===== config.mk =====
export PLATFORM = ihp-sg13g2
export DESIGN_NAME = board_io_bridge
export DESIGN_NICKNAME = d
export VERILOG_FILES = /design/src/rtl/board_io_bridge.sv
export SDC_FILE = /design/constraint.sdc
export NUM_CORES = 1
export LEC_CHECK = 0
export BUFFER_PORTS_ARGS = -buffer_cell sg13g2_buf_2
export CAP_MARGIN = 20
export CORE_UTILIZATION = 50
export CTS_BUF_LIST = sg13g2_buf_16
export DETAILED_ROUTE_END_ITERATION = 10
export PLACE_DENSITY_LB_ADDON = 0.1
export SETUP_SLACK_MARGIN = 0.4
export SLEW_MARGIN = 20
export SYNTH_ARGS = -nofsm -noshare
export SYNTH_HDL_FRONTEND = slang
export SYNTH_SLANG_ARGS = --single-unit
export TNS_END_PERCENT = 20

===== constraint.sdc =====
create_clock -name clock -period 1.7 [get_ports clock]
set_input_delay 0.085 -clock clock [delete_from_list [all_inputs] [get_ports clock]]
set_output_delay 0.085 -clock clock [all_outputs]
set_load 0.005 [all_outputs]

===== src/rtl/board_io_bridge.sv =====
// board_io_bridge: board-side endpoint of the core's memory-mapped I/O buses.
// Raw pushbuttons and slide switches are synchronised and debounced into
// io_input_bus. The core's io_output_bus is registered onto the six
// seven-segment displays and the ten LEDs.
module board_io_bridge #(
  parameter int DEBOUNCE_CYCLES = 500000,
  parameter bit HEX_ACTIVE_LOW  = 1'b1
) (
  input  logic        clock,
  input  logic        reset,
  input  logic [3:0]  key_n,
  input  logic [9:0]  sw,
  output logic [13:0] io_input_bus,
  input  logic [51:0] io_output_bus,
  output logic [6:0]  hex0,
  output logic [6:0]  hex1,
  output logic [6:0]  hex2,
  output logic [6:0]  hex3,
  output logic [6:0]  hex4,
  output logic [6:0]  hex5,
  output logic [9:0]  ledr
);

  localparam int            CW       = $clog2(DEBOUNCE_CYCLES);
  localparam logic [CW-1:0] CNT_LAST = CW'(DEBOUNCE_CYCLES - 1);
  localparam logic [CW-1:0] CNT_ONE  = CW'(1);
  localparam logic [6:0]    HEX_MASK = HEX_ACTIVE_LOW ? 7'h7F : 7'h00;

  // Buttons are inverted at the pin so that 1 means pressed everywhere downstream.
  logic [13:0] pin_level;
  assign pin_level = {~key_n, sw};

  logic [13:0]   sync_s1;
  logic [13:0]   sync_s2;
  logic [13:0]   stable;
  logic [CW-1:0] count [14];
  logic [51:0]   out_q;

  // Two-flop synchroniser bringing the asynchronous pins into the clock domain.
  always_ff @(posedge clock) begin
    if (!reset) begin
      sync_s1 <= '0;
      sync_s2 <= '0;
    end else begin
      sync_s1 <= pin_level;
      sync_s2 <= sync_s1;
    end
  end

  // Per-channel debounce: accept a new level only after it has differed from
  // the accepted level for DEBOUNCE_CYCLES consecutive cycles. Any return to
  // the accepted level clears the count, so the counter can never wrap.
  always_ff @(posedge clock) begin
    if (!reset) begin
      stable <= '0;
      for (int i = 0; i < 14; i++) begin
        count[i] <= '0;
      end
    end else begin
      for (int i = 0; i < 14; i++) begin
        if (sync_s2[i] == stable[i]) begin
          count[i] <= '0;
        end else if (count[i] == CNT_LAST) begin
          stable[i] <= sync_s2[i];
          count[i]  <= '0;
        end else begin
          count[i] <= count[i] + CNT_ONE;
        end
      end
    end
  end

  // Output register so no pin is ever driven combinationally by the core.
  always_ff @(posedge clock) begin
    if (!reset) begin
      out_q <= '0;
    end else begin
      out_q <= io_output_bus;
    end
  end

  assign io_input_bus = stable;

  assign ledr = out_q[9:0];
  assign hex0 = out_q[16:10] ^ HEX_MASK;
  assign hex1 = out_q[23:17] ^ HEX_MASK;
  assign hex2 = out_q[30:24] ^ HEX_MASK;
  assign hex3 = out_q[37:31] ^ HEX_MASK;
  assign hex4 = out_q[44:38] ^ HEX_MASK;
  assign hex5 = out_q[51:45] ^ HEX_MASK;

endmodule


==> impl_metrics.json, run 1 <==
{
  "outcome": "complete, no violations",
  "rsz0062_at_grt": "yes",
  "finalSetupTns_ns": 0,
  "fillers": 2896,
  "crit_type": "reg -> reg",
  "drtIter0Drc": 378,
  "clk_latency_ns": 0.27,
  "syn_to_final_growth_pct": 25.6,
  "synth.avg_cell_area_um2": 18.7,
  "fin_crit_sh_pct": 75.6,
  "numPortBuffers": 133,
  "drv_slew": 0,
  "ir_drop_mv": 10.5,
  "dr.max_layer_used": "Metal4",
  "yosysSeqAreaShare_pct": 59.2,
  "wl_metal3_um": 16800,
  "seqCellArea_um2": 17600,
  "placed_cells_incl_taps": 2066,
  "avgRoutedWirePerCell_um": 18.7,
  "synthCells": 1597,
  "gp_congestion": 0.452,
  "core_area_um2": 59000,
  "max_stage_delay_ns": 0.26,
  "antenna_found_initial": 0,
  "synthTopCellsByCount": "dfrbpq_1, nor2_1, xor2_1",
  "multi_input_area_um2": 11000,
  "place.detailed.hpwl_um": 29500,
  "clk_path_buf_depth": 3,
  "ant_nets": 0,
  "max_freq_mhz": 778,
  "grt_max_degree": 9,
  "grt_pass1_vias": 11500,
  "ys_warn_count": 2,
  "yosysTopAreaCellShare_pct": 59.2,
  "n_tap_cell": 0,
  "start_util_pct": 50.5,
  "drv_fanout": 0,
  "post-route-min-period_ns": 1.29,
  "cts_root_buf": "buf_16",
  "synthSimpleGateAreaFrac_pct": 22.5,
  "route.metal4.wl_um": 145,
  "fin_ws_ns": 0.414,
  "pre_cts_ws_ns": 0.271,
  "synthTopCellsByArea": "dfrbpq_1, nor2_1, xor2_1, xnor2_1, and2_1",
  "viasPerCell": 4.95,
  "yosysMostFrequentCell": "dfrbpq_1",
  "htreeDepth": 3,
  "die_h_um": 279,
  "path_cells": "nand4_1 -> buf_1 -> nor4_2 -> nand4_1 -> xnor2_1 -> nor2_1",
  "synth_ff_type": "dfrbpq_1",
  "worst-path-max-fanout": 7,
  "hold_path.class": "in -> reg",
  "leakagePower_nw": 1560,
  "clk_pin_slew_ns": 0.02,
  "cts.sinks": 360,
  "end_kind": "register",
  "vias": 11000,
  "setup_viol_count_final": 0,
  "synth-xor-area-share_pct": 12.6,
  "crit_top_cell": "nand4_1",
  "fin_worst_skew_ns": 0.00419,
  "path_buf_inv": 1,
  "cp.required_ns": 1.85,
  "overflow": 0,
  "fin_cells": 2225,
  "die-area_um2": 77900,
  "cp_slowest_cell": "nor4_2",
  "syn_area_um2": 29800,
  "crit_family": "simple AND/OR/NAND/NOR gates",
  "synth-compound-area-share_pct": 0.590,
  "row_count": 64,
  "nets": 2292,
  "num_antenna_cells": 0,
  "totalWireLength_um": 41600,
  "relSlewSlack_pct": 87.1,
  "ys_ff_latch": 360,
  "maxCapViolCount": 0,
  "wl_metal2_um": 24600,
  "finalHoldViolations": 0,
  "drive_gt1_share_pct": 11.7,
  "grt_pass1_wl_um": 68100,
  "synth_top_cell_by_area": "dfrbpq_1",
  "die_width_um": 279,
  "cp-start-kind": "register",
  "synth_comb_area_leader": "simple AND/OR/NAND/NOR gates",
  "final_util_pct": 63.5,
  "grt.total_usage_pct": 6.97,
  "ioPinCount": 134,
  "cts_tree": "built",
  "drt_first_pass_iters": 4,
  "muxShareOfSynthArea_pct": 0.548,
  "power.density_nw_per_um2": 516,
  "ys_types": 30,
  "drc": 0,
  "worstMarginPinSlew_ns": 0.322,
  "cts_buffers": 54,
  "critPathArrivalTime_ns": 1.43
}
==> through the flow <==
step	hold slack [ns]	cell area, um^2	total power, mW
floorplan	0.138	32400	11.9
global placement	0.198	33300	12.0
detailed placement	0.200	33300	12.0
CTS	0.0746	37000	19.5
global route	0.0833	37400	19.8
finish	0.0860	37400	19.3
==> worst register-to-register path, stage by stage (launching register included) <==
cell      delay [ns]
dfrbpq_1        0.22
nand4_1         0.19
buf_1           0.13
nor4_2          0.26
nand4_1         0.19
xnor2_1         0.12
nor2_1          0.05
==> path summary, 6_finish.rpt <==
path | depth (start not counted) | slack (ns) | endpoint | start
worst min register to register | 1 | 0.26 | sync_s2[2] | sync_s1[2]
worst max-delay path | 6 | 0.41 | count[0][18] | count[0][0]
worst max register to register | 6 | 0.41 | count[0][18] | count[0][0]
worst min-delay path | 2 | 0.09 | io_input_bus[3] | reset
==> kinds of logic after synthesis <==
group / count (synthesis)
other: 1
XOR/XNOR: 258
flip-flops: 360
multiplexers: 9
buffers and inverters: 186
AO/OA/AOI/OAI: 19
AND/OR/NAND/NOR: 764
==> layout by cell type (no fill, tap or decap), types with 9 or more instances in the layout <==
| cell type | synthesis | routed |
|---|---|---|
| nor2_1 | 276 | 268 |
| tiehi | 1 | 360 |
| o21ai_1 | 10 | 10 |
| xor2_1 | 136 | 136 |
| nand4_1 | 60 | 60 |
| buf_2 | 25 | 158 |
| dfrbpq_1 | 360 | 357 |
| and4_1 | 20 | 19 |
| buf_16 | 0 | 57 |
| or2_1 | 12 | 9 |
| dlygate4sd3_1 | 0 | 66 |
| buf_1 | 47 | 70 |
| mux2_1 | 9 | 9 |
| and3_1 | 13 | 13 |
| nand2_1 | 93 | 92 |
| nor4_1 | 50 | 43 |
| and2_1 | 102 | 102 |
| nor2_2 | 4 | 12 |
| inv_1 | 98 | 98 |
| nor4_2 | 4 | 11 |
| xnor2_1 | 122 | 122 |
| nand3_1 | 94 | 94 |
==> layer usage <==
layer   global-route usage, %  up-vias
Metal1                      -     6341
Metal2                   18.2     4645
Metal3                   10.4       27
Metal4                      0        0
Metal5                      0        -
==> sequential cells by signal, indices dropped and copies added, names as in the netlist <==
signal	count
sync_s1	14
count	266
out_q	52
sync_s2	14
io_input_bus	14
==> repair_timing <==
item,CTS,global route
setup buffers,7,29
setup endpoints to repair,167,218
hold endpoints to repair,66,0
gates cloned,0,0
hold buffers,66,0
pin swaps,1,18
resized for setup,5,46
==> power by group <==
| part | total (mW) | internal [mW] | switching (mW) |
|---|---|---|---|
| logic | 0.428 | 0.210 | 0.218 |
| clock network | 7.29 | 4.87 | 2.41 |
| registers | 11.6 | 11.6 | 0.0267 |
| total | 19.3 | 16.7 | 2.66 |
==> area by class of cell <==
type	instances	share of cell area, %
clock buffers	57	6.91
inverters	98	1.42
multi-input cells	1050	29.3
flip-flops and latches	360	47.1
tie cells	360	6.98
repair buffers	300	8.30
(Power assumes the default switching activity.)
==> run 2, diff against run 1 <==
clock period = 1.2 ns   (was 1.7 ns; I/O delays follow)
==> run 2 against run 1 <==
Worst setup slack worse by 0.37 ns. Count of clock-buffer cells in the layout is the same. Flip-flop and latch count unchanged. First-iteration DRC count increased by 38%. Maximum frequency grew 11%. Critical endpoint is now count[1][42]. Highest routed layer is now Metal5. Register-to-register slack worse by 0.37 ns. Largest cell class unchanged. Combinational power is 64% higher. Clock power is 41% higher. Core utilization grew 5.5 points. Die area unchanged. Global-route usage rose by 0.51 points. Sequential power is 41% higher.
==> impl_metrics.json, run 2 (synthesis gave the netlist of run 1 again) <==
{
  "outcome": "complete, no violations",
  "syn_to_final_growth_pct": 36.5,
  "rsz0062_at_grt": "yes",
  "start_util_pct": 50.5,
  "drive_gt1_share_pct": 26.4,
  "cp.required_ns": 1.35,
  "max_freq_mhz": 866,
  "end_kind": "register",
  "drv_slew": 0,
  "drc": 0,
  "fin_cells": 2425,
  "worst-path-max-fanout": 4,
  "finalInstanceArea_um2": 40700,
  "hold_path.class": "in -> reg",
  "power.density_nw_per_um2": 676,
  "numPortBuffers": 133,
  "worstMarginPinSlew_ns": 0.236,
  "ioPinCount": 134,
  "post-route-min-period_ns": 1.15,
  "p_seq_share_pct": 59.8,
  "clk_pin_slew_ns": 0.02,
  "finalSetupTns_ns": 0,
  "cts_tree": "built",
  "setup_viol_count_final": 0,
  "crit_type": "reg -> reg",
  "clk_latency_ns": 0.27,
  "drv_fanout": 0,
  "drt_first_pass_iters": 5,
  "multi_input_area_um2": 11900,
  "hold_ws_ns": 0.0757,
  "gp_congestion": 0.467,
  "placed_cells_incl_taps": 2175,
  "ant_nets": 0,
  "vias": 11900,
  "layout_common_cells": "tiehi, dfrbpq_1, nor2_2",
  "placed_cell_area_um2": 34500,
  "largest_register_ffs": 266,
  "die_width_um": 279,
  "clkPwrFrac_pct": 37.6,
  "row_count": 64,
  "grt.total_usage_pct": 7.48,
  "grt_pass1_wl_um": 73100,
  "die-area_um2": 77900,
  "final_common_cell": "tiehi",
  "seqCellArea_um2": 17800,
  "p_int_mw": 23.7,
  "cts_root_buf": "buf_16",
  "fin_worst_skew_ns": 0.00598,
  "route.metal4.wl_um": 650,
  "ir_drop_mv": 11.4,
  "antenna_found_initial": 0,
  "grt_max_degree": 9,
  "fillers": 2639,
  "overflow": 0,
  "finalHoldViolations": 0,
  "fin_crit_sh_pct": 96.2,
  "wl_metal3_um": 17300,
  "drtIter0Drc": 523,
  "cp-start-kind": "register",
  "largest_registers": "count x266, out_q x52",
  "critPathArrivalTime_ns": 1.31,
  "totalWireLength_um": 45500,
  "relSlewSlack_pct": 90.6,
  "nets": 2492,
  "p_switching_mw": 3.81,
  "n_tap_cell": 0,
  "clk_path_buf_depth": 3,
  "cts.sinks": 360,
  "pwr-share-comb_pct": 2.6,
  "htreeDepth": 3,
  "leakagePower_nw": 1420,
  "viasPerCell": 4.90,
  "die_h_um": 279,
  "grt_pass1_vias": 12300,
  "wl_metal2_um": 27500,
  "top_register": "count",
  "switching_share_pct": 13.9,
  "maxCapViolCount": 0,
  "num_antenna_cells": 0,
  "avgRoutedWirePerCell_um": 18.8,
  "core_area_um2": 59000,
  "place.detailed.hpwl_um": 30800,
  "cts_buffers": 54
}
run 2: through the flow:
stage	setup WS, ns	utilization (%)	total power, mW
detailed placement	-0.0220	58.6	17.0
CTS	0.0456	66.7	27.6
finish	0.0458	69.0	27.5
floorplan	0.0853	-	16.9
global placement	-0.00767	58.6	17.0
global route	-0.0438	69.0	28.2
run 2: worst paths after layout:
kind | from | slack, ns | cells past startpoint | endpoint
worst max-delay path | count[1][40] | 0.05 | 11 | count[1][42]
worst min-delay path | reset | 0.08 | 3 | count[0][136]
worst max register to register | count[1][40] | 0.05 | 11 | count[1][42]
worst min register to register | sync_s1[7] | 0.26 | 1 | sync_s2[7]
run 2: layer usage:
| layer | up-vias | part of all wire, % | global-route usage [%] |
|---|---|---|---|
| Metal1 | 6742 | - | - |
| Metal4 | 3 | 1.4 | 0 |
| Metal3 | 125 | 38 | 10.8 |
| Metal5 | - | 0.042 | 0 |
| Metal2 | 5016 | 60 | 20.0 |
run 2: area by class of cell:
cell class	instances	area share, %
clock buffers	57	6.36
tie cells	360	6.42
multi-input cells	1050	29.3
inverters	98	1.31
flip-flops and latches	360	43.7
repair buffers	500	12.9
run 2: power groups by stage:
| stage | clock, mW | combinational, mW | sequential, mW |
|---|---|---|---|
| after global routing | 11.0 | 0.780 | 16.4 |
| final | 10.3 | 0.701 | 16.4 |
| after CTS | 10.5 | 0.641 | 16.4 |
| after floorplan | 0 | 0.317 | 16.6 |
| after global placement | 0 | 0.476 | 16.6 |
| after detailed placement | 0 | 0.481 | 16.6 |
run 2: worst max-delay path, stage by stage, from the launching register on:
cell	delay [ns]
dfrbpq_2	0.20
and4_1	0.16
buf_1	0.08
buf_1	0.07
buf_1	0.06
buf_1	0.06
buf_1	0.07
buf_1	0.07
buf_1	0.07
buf_2	0.08
xnor2_1	0.08
nor2_1	0.05
run 2: repair_timing:
item / 4_1_cts / 5_1_grt
pin swaps: 106 / 216
endpoints found under the setup margin: 264 / 267
setup buffers: 88 / 39
hold buffers: 66 / 0
resized for setup: 111 / 249
endpoints found under the hold margin: 66 / 0
==> run 3, diff against run 2 <==
--- a/config.mk
+++ b/config.mk
@@ -6,4 +6,5 @@
 export NUM_CORES = 1
 export LEC_CHECK = 0
+export ABC_AREA = 1
 export BUFFER_PORTS_ARGS = -buffer_cell sg13g2_buf_2
 export CAP_MARGIN = 20
==> constraint.sdc (replaced) <==
create_clock -name clock -period 1.2 [get_ports clock]
set_input_delay 0.12 -clock clock [delete_from_list [all_inputs] [get_ports clock]]
set_output_delay 0.12 -clock clock [all_outputs]
set_load 0.005 [all_outputs]
==> run 3 against run 2 <==
The flow now finishes with violations (negative setup slack). Clock skew is 0.00087 ns lower. Final cell count up 25%. Via count up 20%. Maximum frequency down 27%. Register-to-register slack worse by 0.43 ns. Critical endpoint is now count[1][99]. Largest power group unchanged. Highest routed layer is now Metal4.
==> impl_metrics.json, run 3 <==
{
  "outcome": "finished, violations left",
  "violations": "negative setup slack",
  "fin_ws_ns": -0.384,
  "synth_ff_type": "dfrbpq_1",
  "syn_area_um2": 29000,
  "htreeDepth": 3,
  "cts_root_buf": "buf_16",
  "grt_pass1_wl_um": 84500,
  "hp-start": "sw[4]",
  "max_stage_delay_ns": 0.19,
  "place.detailed.hpwl_um": 33000,
  "leakagePower_nw": 1180,
  "fin_crit_sh_pct": 132,
  "finalInstanceArea_um2": 42900,
  "grt_max_degree": 9,
  "largest_register_ffs": 266,
  "p_seq_share_pct": 59.8,
  "top_register": "count",
  "drv_fanout": 0,
  "crit_top_cell": "buf_1",
  "clkPwrFrac_pct": 37.7,
  "ys_types": 28,
  "ant_nets": 0,
  "overflow": 0,
  "final_util_pct": 74.9,
  "clk_path_buf_depth": 3,
  "maxCapViolCount": 0,
  "cp-start-kind": "register",
  "post-route-min-period_ns": 1.58,
  "ys_ff_latch": 360,
  "timing.rr.end": "count[1][99]",
  "synth_top_cell_by_area": "dfrbpq_1",
  "power.density_nw_per_um2": 641,
  "setup_viol_count_final": 158,
  "pre_cts_ws_ns": -0.326,
  "clk_pin_slew_ns": 0.02,
  "fillers": 2461,
  "synthSimpleGateAreaFrac_pct": 29.0,
  "finalHoldViolations": 0,
  "yosysSeqAreaShare_pct": 60.8,
  "vias": 14200,
  "crit_cells": 20,
  "ys_warn_count": 2,
  "core_area_um2": 57300,
  "ioPinCount": 134,
  "cts_buffers": 54,
  "numPortBuffers": 133,
  "hold_ws_ns": 0.0302,
  "synthCells": 1791,
  "switching_share_pct": 14.1,
  "cts.sinks": 360,
  "worstMarginPinSlew_ns": 0.296,
  "synthTopCellsByArea": "dfrbpq_1, nor2_1, nor3_1, inv_1, nand2_1",
  "clk_latency_ns": 0.27,
  "path_buf_inv": 15,
  "r2r-start": "count[1][96]",
  "p_int_mw": 23.6,
  "final_common_cell": "buf_1",
  "die_h_um": 276,
  "ir_drop_mv": 29.8,
  "antenna_found_initial": 0,
  "synth.avg_cell_area_um2": 16.2,
  "viasPerCell": 4.69,
  "placed_cell_area_um2": 35300,
  "fin_worst_skew_ns": 0.00511,
  "worst-path-max-fanout": 2,
  "synthTopCellsByCount": "dfrbpq_1, inv_1, nor2_1",
  "pwr-share-comb_pct": 2.5,
  "largest_registers": "count x266, out_q x52",
  "cts_tree": "built",
  "synth-xor-area-share_pct": 0.651,
  "die_width_um": 276,
  "holdPathEnd": "sync_s1[4]",
  "crit_type": "reg -> reg",
  "cp.required_ns": 1.34,
  "rsz0062_at_grt": "yes",
  "start_util_pct": 50.6,
  "path_cells": "nand2_2 -> nor2b_2 -> nand2_2 -> buf_1 -> buf_1 -> buf_1 -> buf_1 -> buf_1 -> buf_1 -> buf_1 -> buf_1 -> buf_1 -> buf_1 -> buf_1 -> buf_1 -> buf_1 -> buf_1 -> inv_2 -> nor2_1 -> nor3_2",
  "ff2ff_path_depth": 20,
  "finalSetupTns_ns": -35.45,
  "syn_to_final_growth_pct": 48.0,
  "relSlewSlack_pct": 88.2,
  "p_switching_mw": 3.87,
  "drc": 0,
  "max_freq_mhz": 631,
  "layout_common_cells": "buf_1, tiehi, dfrbpq_1",
  "yosysMostFrequentCell": "dfrbpq_1",
  "yosysTopAreaCellShare_pct": 60.8,
  "drive_gt1_share_pct": 24.1,
  "nets": 3098,
  "holdPathStages": 3,
  "grt_pass1_vias": 14200,
  "drt_first_pass_iters": 5,
  "crit_family": "buffers and inverters",
  "gp_congestion": 0.539,
  "muxShareOfSynthArea_pct": 0,
  "avgRoutedWirePerCell_um": 17.6,
  "row_count": 63,
  "n_tap_cell": 0,
  "end_kind": "register",
  "cp_slowest_cell": "dfrbpq_1",
  "critPathArrivalTime_ns": 1.72,
  "die-area_um2": 76100,
  "num_antenna_cells": 0,
  "r2r_setup_slack_ns": -0.38,
  "synth-compound-area-share_pct": 1.78,
  "grt.total_usage_pct": 8.84,
  "synth_comb_area_leader": "simple AND/OR/NAND/NOR gates",
  "drv_slew": 0,
  "drtIter0Drc": 631,
  "totalWireLength_um": 53300,
  "hold_path.class": "in -> reg"
}
## run 3: kinds of logic (layout without fill, tap and decap cells)
kind of cell           after synthesis  after routing
AND/OR/NAND/NOR                    963            963
buffers and inverters              397           1278
flip-flops                         360            360
other                                1            360
AO/OA/AOI/OAI                       57             57
XOR/XNOR                            13             13
## run 3: worst reg2reg max path: stages, from the launching register on
cell	delay (ns)
dfrbpq_1	0.19
nand2_2	0.06
nor2b_2	0.08
nand2_2	0.07
buf_1	0.08
buf_1	0.06
buf_1	0.06
buf_1	0.07
buf_1	0.07
buf_1	0.06
buf_1	0.07
buf_1	0.06
buf_1	0.06
buf_1	0.06
buf_1	0.06
buf_1	0.06
buf_1	0.07
buf_1	0.07
inv_2	0.04
nor2_1	0.04
nor3_2	0.07
## run 3: worst max-delay path by stage
stage                             from            to  slack (ns)
final                     count[1][96]  count[1][99]       -0.38
after global routing      count[0][38]  count[0][41]       -0.51
after CTS                 count[0][20]  count[0][36]       -0.28
after detailed placement  count[1][76]  count[1][94]       -0.33
after global placement    count[1][76]  count[1][94]       -0.27
after floorplan           count[1][20]  count[1][37]       -0.34
## run 3: power groups by stage
stage | Clock (mW) | Sequential (mW) | Combinational (mW)
floorplan | 0 | 16.6 | 0.261
finish | 10.4 | 16.4 | 0.681
detailed placement | 0 | 16.6 | 0.487
CTS | 10.5 | 16.4 | 0.626
global route | 10.9 | 16.4 | 0.762
global placement | 0 | 16.6 | 0.477
## run 3: per-stage QoR
step	total power [mW]	std cells
after floorplan	16.8	2150
after global placement	17.0	2590
after detailed placement	17.1	2590
after CTS	27.6	2990
after global routing	28.1	3031
final	27.5	3031
## run 3: cell type report
class / instances / area [um^2] / share of cell area [%]
inverters: 352 / 2050 / 4.79
flip-flops and latches: 360 / 17700 / 41.2
multi-input cells: 1033 / 10300 / 24.0
repair buffers: 869 / 7640 / 17.8
clock buffers: 57 / 2590 / 6.03
tie cells: 360 / 2610 / 6.09
## run 3: metal layers
metal   wire length [um]  vias to the layer above  share of wire, %  track usage, %
Metal3             20100                      231                38            12.6
Metal1                 -                     7998                 -               -
Metal5                 0                        -                 0               0
Metal2             31600                     5986                59            23.5
Metal4              1520                        0               2.9           0.436
## run 3: repair_timing
action / in CTS / in global routing
setup buffers: 280 / 41
hold buffers: 63 / 0
setup endpoints to repair: 275 / 287
endpoints found under the hold margin: 63 / 0
pin swaps: 54 / 86
resized for setup: 136 / 258
